===== config.mk =====
export PLATFORM = ihp-sg13g2
export DESIGN_NAME = neo_rx
export DESIGN_NICKNAME = d
export VERILOG_FILES = /design/src/rtl/neo_rx.sv
export SDC_FILE = /design/constraint.sdc
export NUM_CORES = 1
export LEC_CHECK = 0
export BUFFER_PORTS_ARGS = -buffer_cell sg13g2_buf_2
export CAP_MARGIN = 20
export CORE_MARGIN = 20
export CORE_UTILIZATION = 32
export DETAILED_ROUTE_END_ITERATION = 10
export HOLD_SLACK_MARGIN = 0.06
export PLACE_DENSITY = 0.6
export SYNTH_ARGS = -nofsm -noshare
export SYNTH_HDL_FRONTEND = slang
export SYNTH_SLANG_ARGS = --single-unit

===== constraint.sdc =====
create_clock -name clock -period 1.1 [get_ports clock]
set_input_delay 0.22 -clock clock [delete_from_list [all_inputs] [get_ports clock]]
set_output_delay 0.22 -clock clock [all_outputs]
set_load 0.03 [all_outputs]

===== src/rtl/neo_rx.sv =====
// NeoPixel (WS2812-style) serial receiver: pulse-width bit decode, 24-bit GRB
// pixel assembly, latch-gap framing and sticky error reporting.
module neo_rx #(
  parameter int unsigned BIT_THRESH   = 26,
  parameter int unsigned MIN_HIGH     = 8,
  parameter int unsigned MAX_HIGH     = 60,
  parameter int unsigned LATCH_CYCLES = 2500,
  parameter int unsigned NUM_PIXELS   = 8
) (
  input  logic        clock,
  input  logic        reset,
  input  logic        neo_in,
  input  logic        clear_err,
  output logic [23:0] pixel_data,
  output logic [2:0]  pixel_index,
  output logic        pixel_valid,
  output logic        frame_done,
  output logic [3:0]  frame_pixels,
  output logic [3:0]  error
);

  localparam int unsigned HW = $clog2(MAX_HIGH + 1);
  localparam int unsigned LW = $clog2(LATCH_CYCLES + 1);
  localparam int unsigned PW = $clog2(NUM_PIXELS + 1);

  localparam logic [HW-1:0] HIGH_MIN    = HW'(MIN_HIGH);
  localparam logic [HW-1:0] HIGH_BIT    = HW'(BIT_THRESH);
  localparam logic [HW-1:0] HIGH_MAX    = HW'(MAX_HIGH);
  localparam logic [HW-1:0] HIGH_MAX_M1 = HW'(MAX_HIGH - 1);
  localparam logic [LW-1:0] LATCH_M1    = LW'(LATCH_CYCLES - 1);
  localparam logic [PW-1:0] PIX_MAX     = PW'(NUM_PIXELS);

  typedef enum logic [1:0] {SYNC, IDLE, HIGH, LOW} state_e;

  state_e        state, state_d;
  logic [1:0]    sync_q;
  logic          line;
  logic [HW-1:0] high_cnt, high_cnt_d;
  logic [LW-1:0] low_cnt, low_cnt_d;
  logic [4:0]    bit_cnt, bit_cnt_d;
  logic [22:0]   shift, shift_d;
  logic [PW-1:0] pix_cnt, pix_cnt_d;
  logic [23:0]   pixel_data_d;
  logic [2:0]    pixel_index_d;
  logic          pixel_valid_d, frame_done_d;
  logic [3:0]    frame_pixels_d, error_d, err_set;
  logic          bit_val;

  assign line    = sync_q[1];
  assign bit_val = (high_cnt >= HIGH_BIT);

  // State register
  always_ff @(posedge clock) begin
    if (reset) state <= SYNC;
    else       state <= state_d;
  end

  // Next-state logic
  always_comb begin
    state_d = state;
    case (state)
      SYNC: if (!line && low_cnt == LATCH_M1) state_d = IDLE;
      IDLE: if (line) state_d = HIGH;
      HIGH: begin
        if (line) begin
          if (high_cnt == HIGH_MAX_M1) state_d = SYNC;
        end else if (high_cnt < HIGH_MIN) begin
          state_d = SYNC;
        end else begin
          state_d = LOW;
        end
      end
      LOW: begin
        if (line)                      state_d = HIGH;
        else if (low_cnt == LATCH_M1)  state_d = IDLE;
      end
      default: state_d = SYNC;
    endcase
  end

  // Datapath and output next values
  always_comb begin
    high_cnt_d     = high_cnt;
    low_cnt_d      = low_cnt;
    bit_cnt_d      = bit_cnt;
    shift_d        = shift;
    pix_cnt_d      = pix_cnt;
    pixel_data_d   = pixel_data;
    pixel_index_d  = pixel_index;
    frame_pixels_d = frame_pixels;
    pixel_valid_d  = 1'b0;
    frame_done_d   = 1'b0;
    err_set        = 4'b0000;
    case (state)
      SYNC: begin
        high_cnt_d = '0;
        bit_cnt_d  = '0;
        shift_d    = '0;
        if (line || low_cnt == LATCH_M1) low_cnt_d = '0;
        else                             low_cnt_d = low_cnt + LW'(1);
      end
      IDLE: begin
        if (line) begin
          high_cnt_d = HW'(1);
          low_cnt_d  = '0;
          bit_cnt_d  = '0;
          shift_d    = '0;
          pix_cnt_d  = '0;
        end
      end
      HIGH: begin
        if (line) begin
          if (high_cnt == HIGH_MAX_M1) begin
            err_set[1] = 1'b1;
            high_cnt_d = '0;
            low_cnt_d  = '0;
            bit_cnt_d  = '0;
            shift_d    = '0;
          end else if (high_cnt != HIGH_MAX) begin
            high_cnt_d = high_cnt + HW'(1);
          end
        end else if (high_cnt < HIGH_MIN) begin
          err_set[0] = 1'b1;
          high_cnt_d = '0;
          low_cnt_d  = '0;
          bit_cnt_d  = '0;
          shift_d    = '0;
        end else begin
          high_cnt_d = '0;
          low_cnt_d  = LW'(1);
          shift_d    = {shift[21:0], bit_val};
          if (bit_cnt == 5'd23) begin
            bit_cnt_d = '0;
            if (pix_cnt < PIX_MAX) begin
              pixel_data_d  = {shift, bit_val};
              pixel_index_d = 3'(pix_cnt);
              pixel_valid_d = 1'b1;
              pix_cnt_d     = pix_cnt + PW'(1);
            end else begin
              err_set[3] = 1'b1;
            end
          end else begin
            bit_cnt_d = bit_cnt + 5'd1;
          end
        end
      end
      LOW: begin
        if (line) begin
          high_cnt_d = HW'(1);
          low_cnt_d  = '0;
        end else if (low_cnt == LATCH_M1) begin
          frame_done_d   = 1'b1;
          frame_pixels_d = 4'(pix_cnt);
          err_set[2]     = (bit_cnt != 5'd0);
          low_cnt_d      = '0;
          bit_cnt_d      = '0;
          shift_d        = '0;
        end else begin
          low_cnt_d = low_cnt + LW'(1);
        end
      end
      default: ;
    endcase
    // A clear coinciding with a new error keeps the new bit.
    error_d = (clear_err ? 4'b0000 : error) | err_set;
  end

  // Synchronizer, counters and registered outputs
  always_ff @(posedge clock) begin
    if (reset) begin
      sync_q       <= '0;
      high_cnt     <= '0;
      low_cnt      <= '0;
      bit_cnt      <= '0;
      shift        <= '0;
      pix_cnt      <= '0;
      pixel_data   <= '0;
      pixel_index  <= '0;
      pixel_valid  <= 1'b0;
      frame_done   <= 1'b0;
      frame_pixels <= '0;
      error        <= '0;
    end else begin
      sync_q       <= {sync_q[0], neo_in};
      high_cnt     <= high_cnt_d;
      low_cnt      <= low_cnt_d;
      bit_cnt      <= bit_cnt_d;
      shift        <= shift_d;
      pix_cnt      <= pix_cnt_d;
      pixel_data   <= pixel_data_d;
      pixel_index  <= pixel_index_d;
      pixel_valid  <= pixel_valid_d;
      frame_done   <= frame_done_d;
      frame_pixels <= frame_pixels_d;
      error        <= error_d;
    end
  end

endmodule


Word-level counts from Yosys, hierarchy flattened --
Cells that the tools add are included.
Word-level totals: input port bits 4, output and inout port bits 37, register bits 91
Cells by class: add/subtract/negate cells 4, reduce and logical (&&, ||, !) cells 16, order comparisons 3, bitwise logic cells 6, multiplexer cells 58, eq/ne operators 19
Operator list (count):
- two-way mux 23 bit | 6
- one-hot mux 23 bit (4 select lines) | 1
- two-way mux 12 bit | 6
- one-hot mux 12 bit (4 select lines) | 1
- two-way mux 5 bit | 7
- two-way mux 4 bit | 6
- two-way mux 6 bit | 4
- one-hot mux 5 bit (4 select lines) | 1
- one-hot mux 6 bit (3 select lines) | 1
- two-way mux 2 bit | 8
- inequality test 2 bit, second input constant | 8
- two-way mux 1 bit | 15
- adder 12 x 1 -> 12 bit, second input constant | 1
- == test 12 bit, second input constant | 1
- one-hot mux 2 bit (4 select lines) | 1
- one-hot mux 4 bit (2 select lines) | 1
- AND reduction 4 bit | 2
- adder 6 x 1 -> 6 bit, second input constant | 1
- == test 6 bit, second input constant | 1
- greater-or-equal comparator 6 x 5 -> 1 bit, second input constant | 1
- < comparator 6 x 4 -> 1 bit, second input constant | 1
- inequality test 3 bit, second input constant | 2
- inequality test 6 bit, second input constant | 1
- AND reduction 6 bit | 1
- 22 further kinds | 28

Logic depth before layout (Yosys ltp) --
Gate-level depths: netlist (run 1).
depth after elaboration 7, mapped depth 7

Worst setup path before layout (run 1) --
OpenSTA, ideal clock, no wires.
kind register to register, from register low_cnt[0], to register bit_cnt[2], arrival time 1.110 ns, buffers on the path 1, stages on the path, launching flop included 7, path slack -0.129 ns, path through dfrbpq_1 > nand4_1 > nor4_2 > a21o_1 > a21oi_2 > buf_4 > a21o_1
On the way: cells in the longest elaborated chain, start to end 3
Ends and longest elaborated chain:
- start: declaration | line 39 | logic [LW-1:0] low_cnt, low_cnt_d;
- start signal: assignment | line 186 | low_cnt <= low_cnt_d;
- == test 12 bit | line 151 | end else if (low_cnt == LATCH_M1) begin
- inequality test 2 bit (no source line)
- AND reduction 4 bit (no source line)
- end signal: assignment | line 187 | bit_cnt <= bit_cnt_d;
- end: declaration | line 40 | logic [4:0] bit_cnt, bit_cnt_d;
No other way between the ends. A chain may end at the register's enable or synchronous reset.

Worst setup path in the final report (run 1) --
from register high_cnt[4], to register shift[14]
On the way: cells in the longest elaborated chain, start to end 4, elaborated cells between the ends (all ways) 7, classes of those cells order compare (1); eq/ne (2); mux (3); reduce/logical (1)
Ends and longest elaborated chain:
- start: declaration | line 38 | logic [HW-1:0] high_cnt, high_cnt_d;
- start signal: assignment | line 185 | high_cnt <= high_cnt_d;
- < comparator 6 x 4 -> 1 bit | line 122 | end else if (high_cnt < HIGH_MIN) begin
- two-way mux 23 bit | line 122
- two-way mux 23 bit | line 112 | if (line) begin
- one-hot mux 23 bit (4 select lines) | line 94 | case (state)
- end signal: assignment | line 188 | shift <= shift_d;
- end: declaration | line 41 | logic [22:0] shift, shift_d;
Parallel ways exist; a longest one is shown, timed or not.

==> results.md, run 1 <==
* Fmax at approximately 870 MHz
* Area of the core at ~24,000 sq um
* Critical Path End Type: flip-flop
* CTS HTree Levels at 4
* Final core occ at 0.460
* Area leader, netlist: dfrbpq_1
* Sw frac at 0.144
* Psw at between 1000 and 1500 uW
* Residual DRC at 0
* Final Hold Violating Endpoints at 0
* Sequential-to-total area share from yosys stat at 0.567
* Clock transition at path regs at around 0.030 ns
* IO Pins at just over 40
* Dominant synthesized flop cell: dfrbpq_1
* Dpl hpwl at approximately 10,000 microns
* Post-Syn Area per Cell at between 15 and 20 sq um
* Max_slew headroom at 0.903
* Max-fanout violation count at 1
* Metal4 routed WL at approximately 120 microns
* Hold Path End: sync_q[0]
* Crit Path Class: reg -> reg
* Worst Path Max Fanout at 8
* Ys Warns at 1
* Routability cong. at around 0.48
* Layout cell share with drive strength beyond 1 at 0.274
* Total wire length at around 13,000 microns
* Worst R2R Setup Slack at -0.05 ns
* CTS sink count at 91
* Final setup violation count at 53
* Pre-CTS WS at -0.0884 ns
* Via/cell ratio at about 5.1
* Final worst slack at -0.0535 ns
* Root buffer cell: buf_8
* Synth Register Bits at 91
* Die ar. at 38,700 sq um
* Period utilization at 1.05
* Core Rows at 40
* Die width at slightly below 200 microns
* Pwr Total at ~8000 uW
* Worst hold margin at slightly above 0.08 ns
* R2r endpoint: shift[14]
* Tightest Pin Transition at about 0.24 ns
* Minimum clock period at between 1 and 1.5 ns
* Inserted Clock Buffers at 17
* First-pass GRT wire length at approximately 22,000 microns
* Sequential share of power at 0.564
* Synth top area cells: dfrbpq_1 (57%), nand2_1 (5.3%), a21o_1 (5.2%)
* Combinational Power Share at 0.018
* R2R depth at 9
* TritonCTS clock tree: done
* Die Ht at roughly 200 microns
* Post-DRT Antenna Nets at 0
* Int Power at 6830 uW
* All-Layer GR Usage at 0.0477
* Type of the worst min-delay path: in -> reg
* Synth top cells by count: dfrbpq_1 (91), nand2_1 (57), a21oi_1 (41), and2_1 (34), a21o_1 (32)
* VDD IR-drop max at between 0.01 and 0.015 V
* Initial antenna violation count at 0
* Most frequent cell after synthesis: dfrbpq_1
* Hold_sp: neo_in
* Max-cap violations at 0
* Leak Pwr at approximately 0.86 uW
* RSZ-0062 raised after global routing: true
* Antenna fix cells at 0
* Status: finished, violations left
* Post-CTS Hold Fix Bufs at 0
* Top-area cell type share of the netlist area at 0.567
* Tapcells at 0
* Drt wl/cell at 19.7 microns
* Clock power share at 0.418
* Required time of the critical path at 1.28 ns
* Crit path DAT at between 1 and 1.5 ns
* Vias in the first global route at roughly 3,700
* Via count at 3,450
* Initial drt markers at 121
* Fin area at roughly 11,000 sq um
* Power Density at approximately 730 nW/um^2
* Area Overhead vs Synth at 38.5%
* Failing checks: fanout limit, setup timing
* Wire length on Metal2 at 7320 microns
* Metal3 WL at around 6000 microns
* Starting density of the core at 0.332
* Drt pass-1 iters at 4
* Largest net degree at the start of global routing at 17
* Worst hold stages at 2
* Setup crit start kind: flip-flop
* Unique masters post-synth at 31
* Cell Area, Placed at roughly 9500 sq um
* Cell area after synthesis at between 7000 and 8000 sq um
* Worst skew pair latency at approximately 0.30 ns
* Syn Inst Count at 440
* Slew Limit Fails at 0
* Clk buf depth at 2
* Layout Nets at about 670
* Clock skew at 0.00737 ns
* R2r startpoint: high_cnt[4]
* Port Buffers at 40
* Grt total ovfl at 0
==> worst max path at each step <==
stage / from / to / slack (ns) / depth (start not counted)
floorplan: state[0] / pixel_index[1] / -0.09 / 7
global placement: low_cnt[8] / shift[4] / -0.07 / 6
detailed placement: low_cnt[8] / shift[21] / -0.09 / 6
CTS: low_cnt[7] / frame_pixels[0] / -0.09 / 7
global route: low_cnt[1] / frame_pixels[0] / -0.14 / 7
finish: high_cnt[4] / shift[14] / -0.05 / 9
==> cell families (layout without fill, tap and decap cells) <==
| logic type | after synthesis | in the layout | synth area share |
|---|---|---|---|
| DFF | 91 | 91 | 0.567 |
| muxes | 6 | 6 | 0.0138 |
| xor gates and xnor gates | 9 | 9 | 0.0166 |
| other | 1 | 91 | 0.000923 |
| AOI/OAI and AO/OA | 109 | 109 | 0.151 |
| and+or+nand+nor | 185 | 185 | 0.209 |
| buffers and inverters | 39 | 192 | 0.0418 |
==> critical path: stages (launching register included) <==
cell,delay [ns]
dfrbpq_2,0.19
buf_2,0.07
nor3_2,0.14
or3_1,0.16
buf_2,0.09
nor2_2,0.04
buf_8,0.09
buf_4,0.09
and2_1,0.08
a21o_1,0.10
==> sequential cells by signal, indices dropped and copies added (netlist names), 2 cells and up <==
register,count
pix_cnt,4
frame_pixels,4
error,4
sync_q,2
shift,23
low_cnt,12
pixel_data,24
high_cnt,6
pixel_index,3
state,2
bit_cnt,5
==> routing by layer <==
metal | track usage | vias to the layer above | share of wire
Metal3 | 0.0776 | 26 | 0.45
Metal4 | 0 | 0 | 0.0088
Metal5 | 0 | - | 0
Metal2 | 0.118 | 1472 | 0.54
Metal1 | - | 1952 | -
==> repair_timing <==
action / CTS / global route
resized for setup: 39 / 51
setup endpoints to repair: 59 / 82
setup buffers: 6 / 9
pin swaps: 27 / 37
==> through the flow <==
stage / std cells / setup TNS, ns
final: 683 / -1.65
after global routing: 683 / -6.92
after CTS: 676 / -3.73
after detailed placement: 638 / -3.48
after global placement: 638 / -2.58
after floorplan: 530 / -3.31
==> cells in the final DEF (no fill, tap or decap), types with 9 or more instances in the layout <==
cell	Yosys	routed
dfrbpq_1	91	85
and2_1	34	34
a21oi_1	41	14
tiehi	1	91
o21ai_1	17	17
buf_2	3	63
nand2_1	57	41
a21oi_2	13	40
inv_1	16	21
buf_16	0	19
buf_8	2	10
buf_1	13	70
nand4_1	11	11
buf_4	5	9
a21o_1	32	32
nor2_1	20	16
nand2_2	10	26
==> power groups by stage <==
| stage | clock, uW | sequential (uW) | combinational (uW) |
|---|---|---|---|
| finish | 3330 | 4500 | 144 |
| global route | 3530 | 4500 | 163 |
| CTS | 3400 | 4500 | 131 |
| detailed placement | 0 | 4540 | 127 |
| global placement | 0 | 4540 | 125 |
| floorplan | 0 | 4550 | 84.2 |
==> area by class of cell <==
type                    count  area (sq um)
inverters                  16          87.1
flip-flops and latches     91          4470
tie cells                  91           660
multi-input cells         309          3330
repair buffers            144          1490
clock buffers              27           822
fillers                  1427         12800
clock inverters             5          27.2
No activity file was read; power rests on OpenSTA's default activity.
==> run 2: changes to the inputs <==
--- a/config.mk
+++ b/config.mk
@@ -8,10 +8,10 @@
 export BUFFER_PORTS_ARGS = -buffer_cell sg13g2_buf_2
 export CAP_MARGIN = 20
 export CORE_MARGIN = 20
-export CORE_UTILIZATION = 32
+export CORE_UTILIZATION = 40
 export DETAILED_ROUTE_END_ITERATION = 10
 export HOLD_SLACK_MARGIN = 0.06
-export PLACE_DENSITY = 0.6
+export PLACE_DENSITY = 0.7
 export SYNTH_ARGS = -nofsm -noshare
 export SYNTH_HDL_FRONTEND = slang
 export SYNTH_SLANG_ARGS = --single-unit
==> results.md, run 2 (synthesis gave the netlist of run 1 again) <==
* Minimum clock period at about 1.2 ns
* R2R depth at 9
* Max-fanout violation count at 1
* Drt wl/cell at about 21 microns
* Fmax at 811 MHz
* Setup TNS at -5.12 ns
* IO Pins at 41
* Tapcells at 0
* Final core occ at 0.589
* Area Overhead vs Synth at 42.4%
* Largest register FFs at 24
* Inserted Clock Buffers at 17
* Die Ht at between 150 and 200 microns
* Setup crit start kind: flip-flop
* Via/cell ratio at approximately 5.3
* Largest net degree at the start of global routing at 17
* Drt pass-1 iters at 4
* Worst hold stages at 4
* Layout Nets at roughly 700
* All-Layer GR Usage at 0.0580
* Dpl hpwl at 10,300 microns
* Most frequent cells in the layout: tiehi (91), dfrbpq_1 (85), buf_1 (84)
* Failing checks: fanout limit, setup timing
* Final setup violation count at 76
* Crit Path Class: reg -> reg
* Required time of the critical path at between 1 and 1.5 ns
* Max_slew headroom at 0.908
* Worst hold margin at 0.197 ns
* Vias in the first global route at approximately 3,700
* Crit path DAT at 1.40 ns
* RSZ-0062 raised after global routing: true
* Clock transition at path regs at about 0.030 ns
* Status: finished, violations left
* Port Buffers at 40
* Finished Layout Cells at just under 700
* Root buffer cell: buf_8
* Clk buf depth at 2
* Via count at 3,625
* Largest regs: pixel_data: 24 flops, shift: 23 flops, low_cnt: 12 flops
* Core Rows at 36
* Total wire length at ~14,000 microns
* Worst skew pair latency at 0.30 ns
* Final worst slack at -0.133 ns
* Initial antenna violation count at 0
* Final Hold Violating Endpoints at 0
* CTS sink count at 91
* Layout fillers at ~970
* Die width at around 180 microns
* Period utilization at 1.12
* Critical Path End Type: flip-flop
* Most common cell after layout, fill and taps aside: tiehi
* Worst Path Max Fanout at 6
* VDD IR-drop max at between 0.015 and 0.02 V
* Clock skew at approximately 0.013 ns
* Residual DRC at 0
* Layout cell share with drive strength beyond 1 at 0.288
* Type of the worst min-delay path: in -> reg
* Cell Count Post-Placement at roughly 640
* Initial drt markers at 123
* Max-cap violations at 0
* Tightest Pin Transition at 0.231 ns
* Routability cong. at between 0.5 and 0.6
* Post-DRT Antenna Nets at 0
* Top reg by flops: pixel_data
* Leak Pwr at approximately 0.57 uW
* Slew Limit Fails at 0
* CTS HTree Levels at 4
* Grt total ovfl at 0
* Starting density of the core at 0.414
* Area of the core at 19,000 sq um
* TritonCTS clock tree: done
* First-pass GRT wire length at between 20,000 and 25,000 microns
* Die ar. at about 32,000 sq um
* Power Density at 713 nW/um^2
* Antenna fix cells at 0
run 2: cell types whose count changed in the layout (fill, tap and decap cells not counted), sizes merged:
| cell | delta |
|---|---|
| dlygate4sd3 | +1 |
| buf | +6 |
run 2: cell type report:
class	count	area, sq um	share of cell area
Multi-Input combinational cell	309	3410	0.304
Clock inverter	5	27.2	0.00243
Sequential cell	91	4470	0.399
Tie cell	91	660	0.0590
Timing Repair Buffer	151	1720	0.154
Inverter	16	87.1	0.00778
Clock buffer	27	822	0.0734
run 2: per-stage QoR:
stage | cell area [sq um] | total power [uW] | setup WS, ns
2_1_floorplan | 8540 | 4630 | -0.0851
5_1_grt | 11200 | 8190 | -0.179
3_3_place_gp | 9470 | 4660 | -0.0983
6_report | 11200 | 7990 | -0.133
3_5_place_dp | 9470 | 4670 | -0.130
4_1_cts | 10600 | 8040 | -0.124
run 2: worst max-delay path, stage by stage (launching register included):
cell      delay [ns]
dfrbpq_2        0.19
nand2b_2        0.11
buf_1           0.07
buf_2           0.08
nor3_2          0.11
nand3_1         0.12
buf_4           0.12
buf_16          0.09
o21ai_1         0.14
a21oi_2         0.08
run 2: timing repair:
| action | 4_1_cts | 5_1_grt |
|---|---|---|
| pin swaps | 18 | 38 |
| endpoints found under the setup margin | 66 | 81 |
| hold buffers | 0 | 1 |
| endpoints found under the hold margin | 0 | 1 |
| gates resized for setup | 27 | 82 |
| setup buffers | 9 | 12 |
run 2: power by group:
| group | switching (uW) | internal [uW] |
|---|---|---|
| logic | 104 | 43.4 |
| clock network | 1040 | 2290 |
| registers | 5.05 | 4500 |
run 2: path summary, 6_finish.rpt:
| kind | from | endpoint | slack (ns) |
|---|---|---|---|
| setup / recovery | state[0] | pix_cnt[2] | -0.13 |
| hold / removal | clear_err | error[3] | 0.20 |
| setup reg to reg | state[0] | pix_cnt[2] | -0.13 |
| hold reg to reg | sync_q[0] | sync_q[1] | 0.26 |
run 2: routing by layer:
metal	vias to the layer above	GRT usage	routed length (microns)	part of all wire
Metal5	-	0	3	0.00021
Metal4	2	0	271	0.019
Metal3	66	0.0918	6010	0.42
Metal2	1589	0.146	7940	0.56
Metal1	1968	-	-	-
==> run 3: changes to the inputs <==
==> config.mk (replaced) <==
export PLATFORM = ihp-sg13g2
export DESIGN_NAME = neo_rx
export DESIGN_NICKNAME = d
export VERILOG_FILES = /design/src/rtl/neo_rx.sv
export SDC_FILE = /design/constraint.sdc
export NUM_CORES = 1
export LEC_CHECK = 0
export CAP_MARGIN = 20
export CORE_MARGIN = 20
export CORE_UTILIZATION = 40
export DETAILED_ROUTE_END_ITERATION = 10
export DONT_BUFFER_PORTS = 1
export HOLD_SLACK_MARGIN = 0.06
export MAX_ROUTING_LAYER = Metal4
export PLACE_DENSITY = 0.68
export SYNTH_ARGS = -nofsm -noshare
export SYNTH_HDL_FRONTEND = slang
export SYNTH_SLANG_ARGS = --single-unit
==> results.md, run 3 (synthesis gave the netlist of run 1 again) <==
* Required time of the critical path at around 1.3 ns
* Type of the worst min-delay path: in -> reg
* Via/cell ratio at 5.37
* Worst hold margin at roughly 0.090 ns
* CP max stage delay at 0.18 ns
* Slowest CP cell: dfrbpq_1
* Drt wl/cell at ~22 microns
* Die Ht at around 180 microns
* IO Pins at 41
* Clock skew at 0.00728 ns
* Tapcells at 0
* Area of the core at approximately 19,000 sq um
* Layout cell share with drive strength beyond 1 at 0.255
* Minimum clock period at between 1 and 1.5 ns
* RSZ-0062 raised after global routing: true
* Die width at 180 microns
* Critical Path End Type: flip-flop
* Grt total ovfl at 0
* CTS HTree Levels at 4
* Die ar. at between 30,000 and 40,000 sq um
* Worst Path Max Fanout at 6
* TritonCTS clock tree: done
* CTS sink count at 91
* Status: finished, violations left
* Area Overhead vs Synth at 39.5%
* Worst R2R Setup Slack at -0.15 ns
* Crit path DAT at around 1.4 ns
* Via count at 3,541
* Largest net degree at the start of global routing at 36
* Largest register FFs at 24
* VDD IR-drop max at between 0.01 and 0.015 V
* Slew Limit Fails at 0
* Most frequent cells in the layout: tiehi (91), dfrbpq_1 (86), buf_1 (83)
* Dpl hpwl at between 9000 and 10,000 microns
* Top delay family on crit path: simple AND/OR/NAND/NOR gates
* Max-cap violations at 0
* Core Rows at 36
* Vias in the first global route at around 3,700
* Period utilization at 1.13
* Port Buffers at 0
* All-Layer GR Usage at 0.0829
* Layout Nets at 650
* Leak Pwr at between 0.5 and 0.6 uW
* Routability cong. at between 0.6 and 0.7
* Fmax at approximately 800 MHz
* Worst skew pair latency at between 0.2 and 0.3 ns
* Top reg by flops: pixel_data
* Most common cell after layout, fill and taps aside: tiehi
* Max-fanout violation count at 1
* Antenna fix cells at 0
* Reg area at 4470 sq um
* Initial drt markers at 138
* Final Hold Violating Endpoints at 0
* Worst path buffer plus inverter count at 3
* Cell Area, Placed at approximately 9000 sq um
* Clk buf depth at 2
* Final setup violation count at 78
* Metal3 WL at between 6000 and 7000 microns
* Layout fillers at slightly below 1,000
* Starting density of the core at 0.414
* Largest regs: pixel_data: 24 flops, shift: 23 flops, low_cnt: 12 flops
* Inserted Clock Buffers at 17
* Multi-input logic area at about 3400 sq um
* Drt pass-1 iters at 4
* Setup TNS at -6.47 ns
* Fin area at around 11,000 sq um
* Metal4 routed WL at 265 microns
* Power Density at about 730 nW/um^2
* Residual DRC at 0
* Clock transition at path regs at 0.03 ns
* Initial antenna violation count at 0
* Post-DRT Antenna Nets at 0
* Max_slew headroom at 0.896
* Crit Path Class: reg -> reg
* Setup crit start kind: flip-flop
* Crit-path cells: nand4_1 -> nor4_2 -> buf_1 -> a21o_1 -> a21oi_2 -> buf_8 -> buf_8 -> a21o_1
* First-pass GRT wire length at around 23,000 microns
* Tightest Pin Transition at roughly 0.26 ns
* Total wire length at around 15,000 microns
* Failing checks: fanout limit, setup timing
* Final worst slack at -0.147 ns
* Root buffer cell: buf_8
* Wire length on Metal2 at around 8100 microns
## run 3: changes by cell type in the layout (fill, tap and decap cells not counted), moves of 3 or more
cell / change
buf_2: -36
nand2_1: -6
buf_4: -3
dlygate4sd3_1: +4
buf_8: +7
nand2_2: +6
## run 3: power by group
part | total (uW) | switching [uW] | internal, uW
registers | 4500 | 4.47 | 4500
clock network | 3330 | 1040 | 2290
logic | 151 | 101 | 49.1
## run 3: worst register-to-register path, stage delays in order, from the launching register on
cell and delay (ns):
dfrbpq_1 0.18, nand4_1 0.17, nor4_2 0.18, buf_1 0.11, a21o_1 0.13, a21oi_2 0.07, buf_8 0.10, buf_8 0.09
a21o_1 0.11
## run 3: path summary, 6_finish.rpt
path / cells past startpoint / end / from
max reg2reg: 8 / bit_cnt[4] / low_cnt[1]
max: 8 / bit_cnt[4] / low_cnt[1]
min: 3 / low_cnt[5] / reset
min reg2reg: 1 / sync_q[1] / sync_q[0]
## run 3: per-stage QoR
step | setup slack (ns) | total power (uW) | std cells | util
after CTS | -0.158 | 8020 | 645 | 0.549
after floorplan | -0.0851 | 4630 | 530 | -
after global placement | -0.149 | 4630 | 596 | 0.478
final | -0.147 | 7980 | 659 | 0.577
after global routing | -0.228 | 8200 | 659 | 0.577
after detailed placement | -0.161 | 4640 | 596 | 0.478
## run 3: layer usage
layer / vias to the layer above / part of all wire / track usage
Metal1: 1907 / - / -
Metal2: 1594 / 0.55 / 0.150
Metal3: 40 / 0.43 / 0.0949
Metal4: 0 / 0.018 / 0
Metal5: - / 0 / -
## run 3: final cells by class
| cell class | count | share of cell area |
|---|---|---|
| clock inverters | 5 | 0.00248 |
| flip-flops and latches | 91 | 0.407 |
| multi-input cells | 309 | 0.312 |
| inverters | 16 | 0.00794 |
| clock buffers | 27 | 0.0750 |
| repair buffers | 120 | 0.135 |
| tie cells | 91 | 0.0602 |
## run 3: what timing repair did
| action | in CTS | in global routing |
|---|---|---|
| endpoints found under the hold margin | 36 | 2 |
| hold buffers | 4 | 1 |
| setup buffers | 13 | 11 |
| gates resized for setup | 55 | 70 |
| pin swaps | 38 | 39 |
| endpoints found under the setup margin | 74 | 82 |
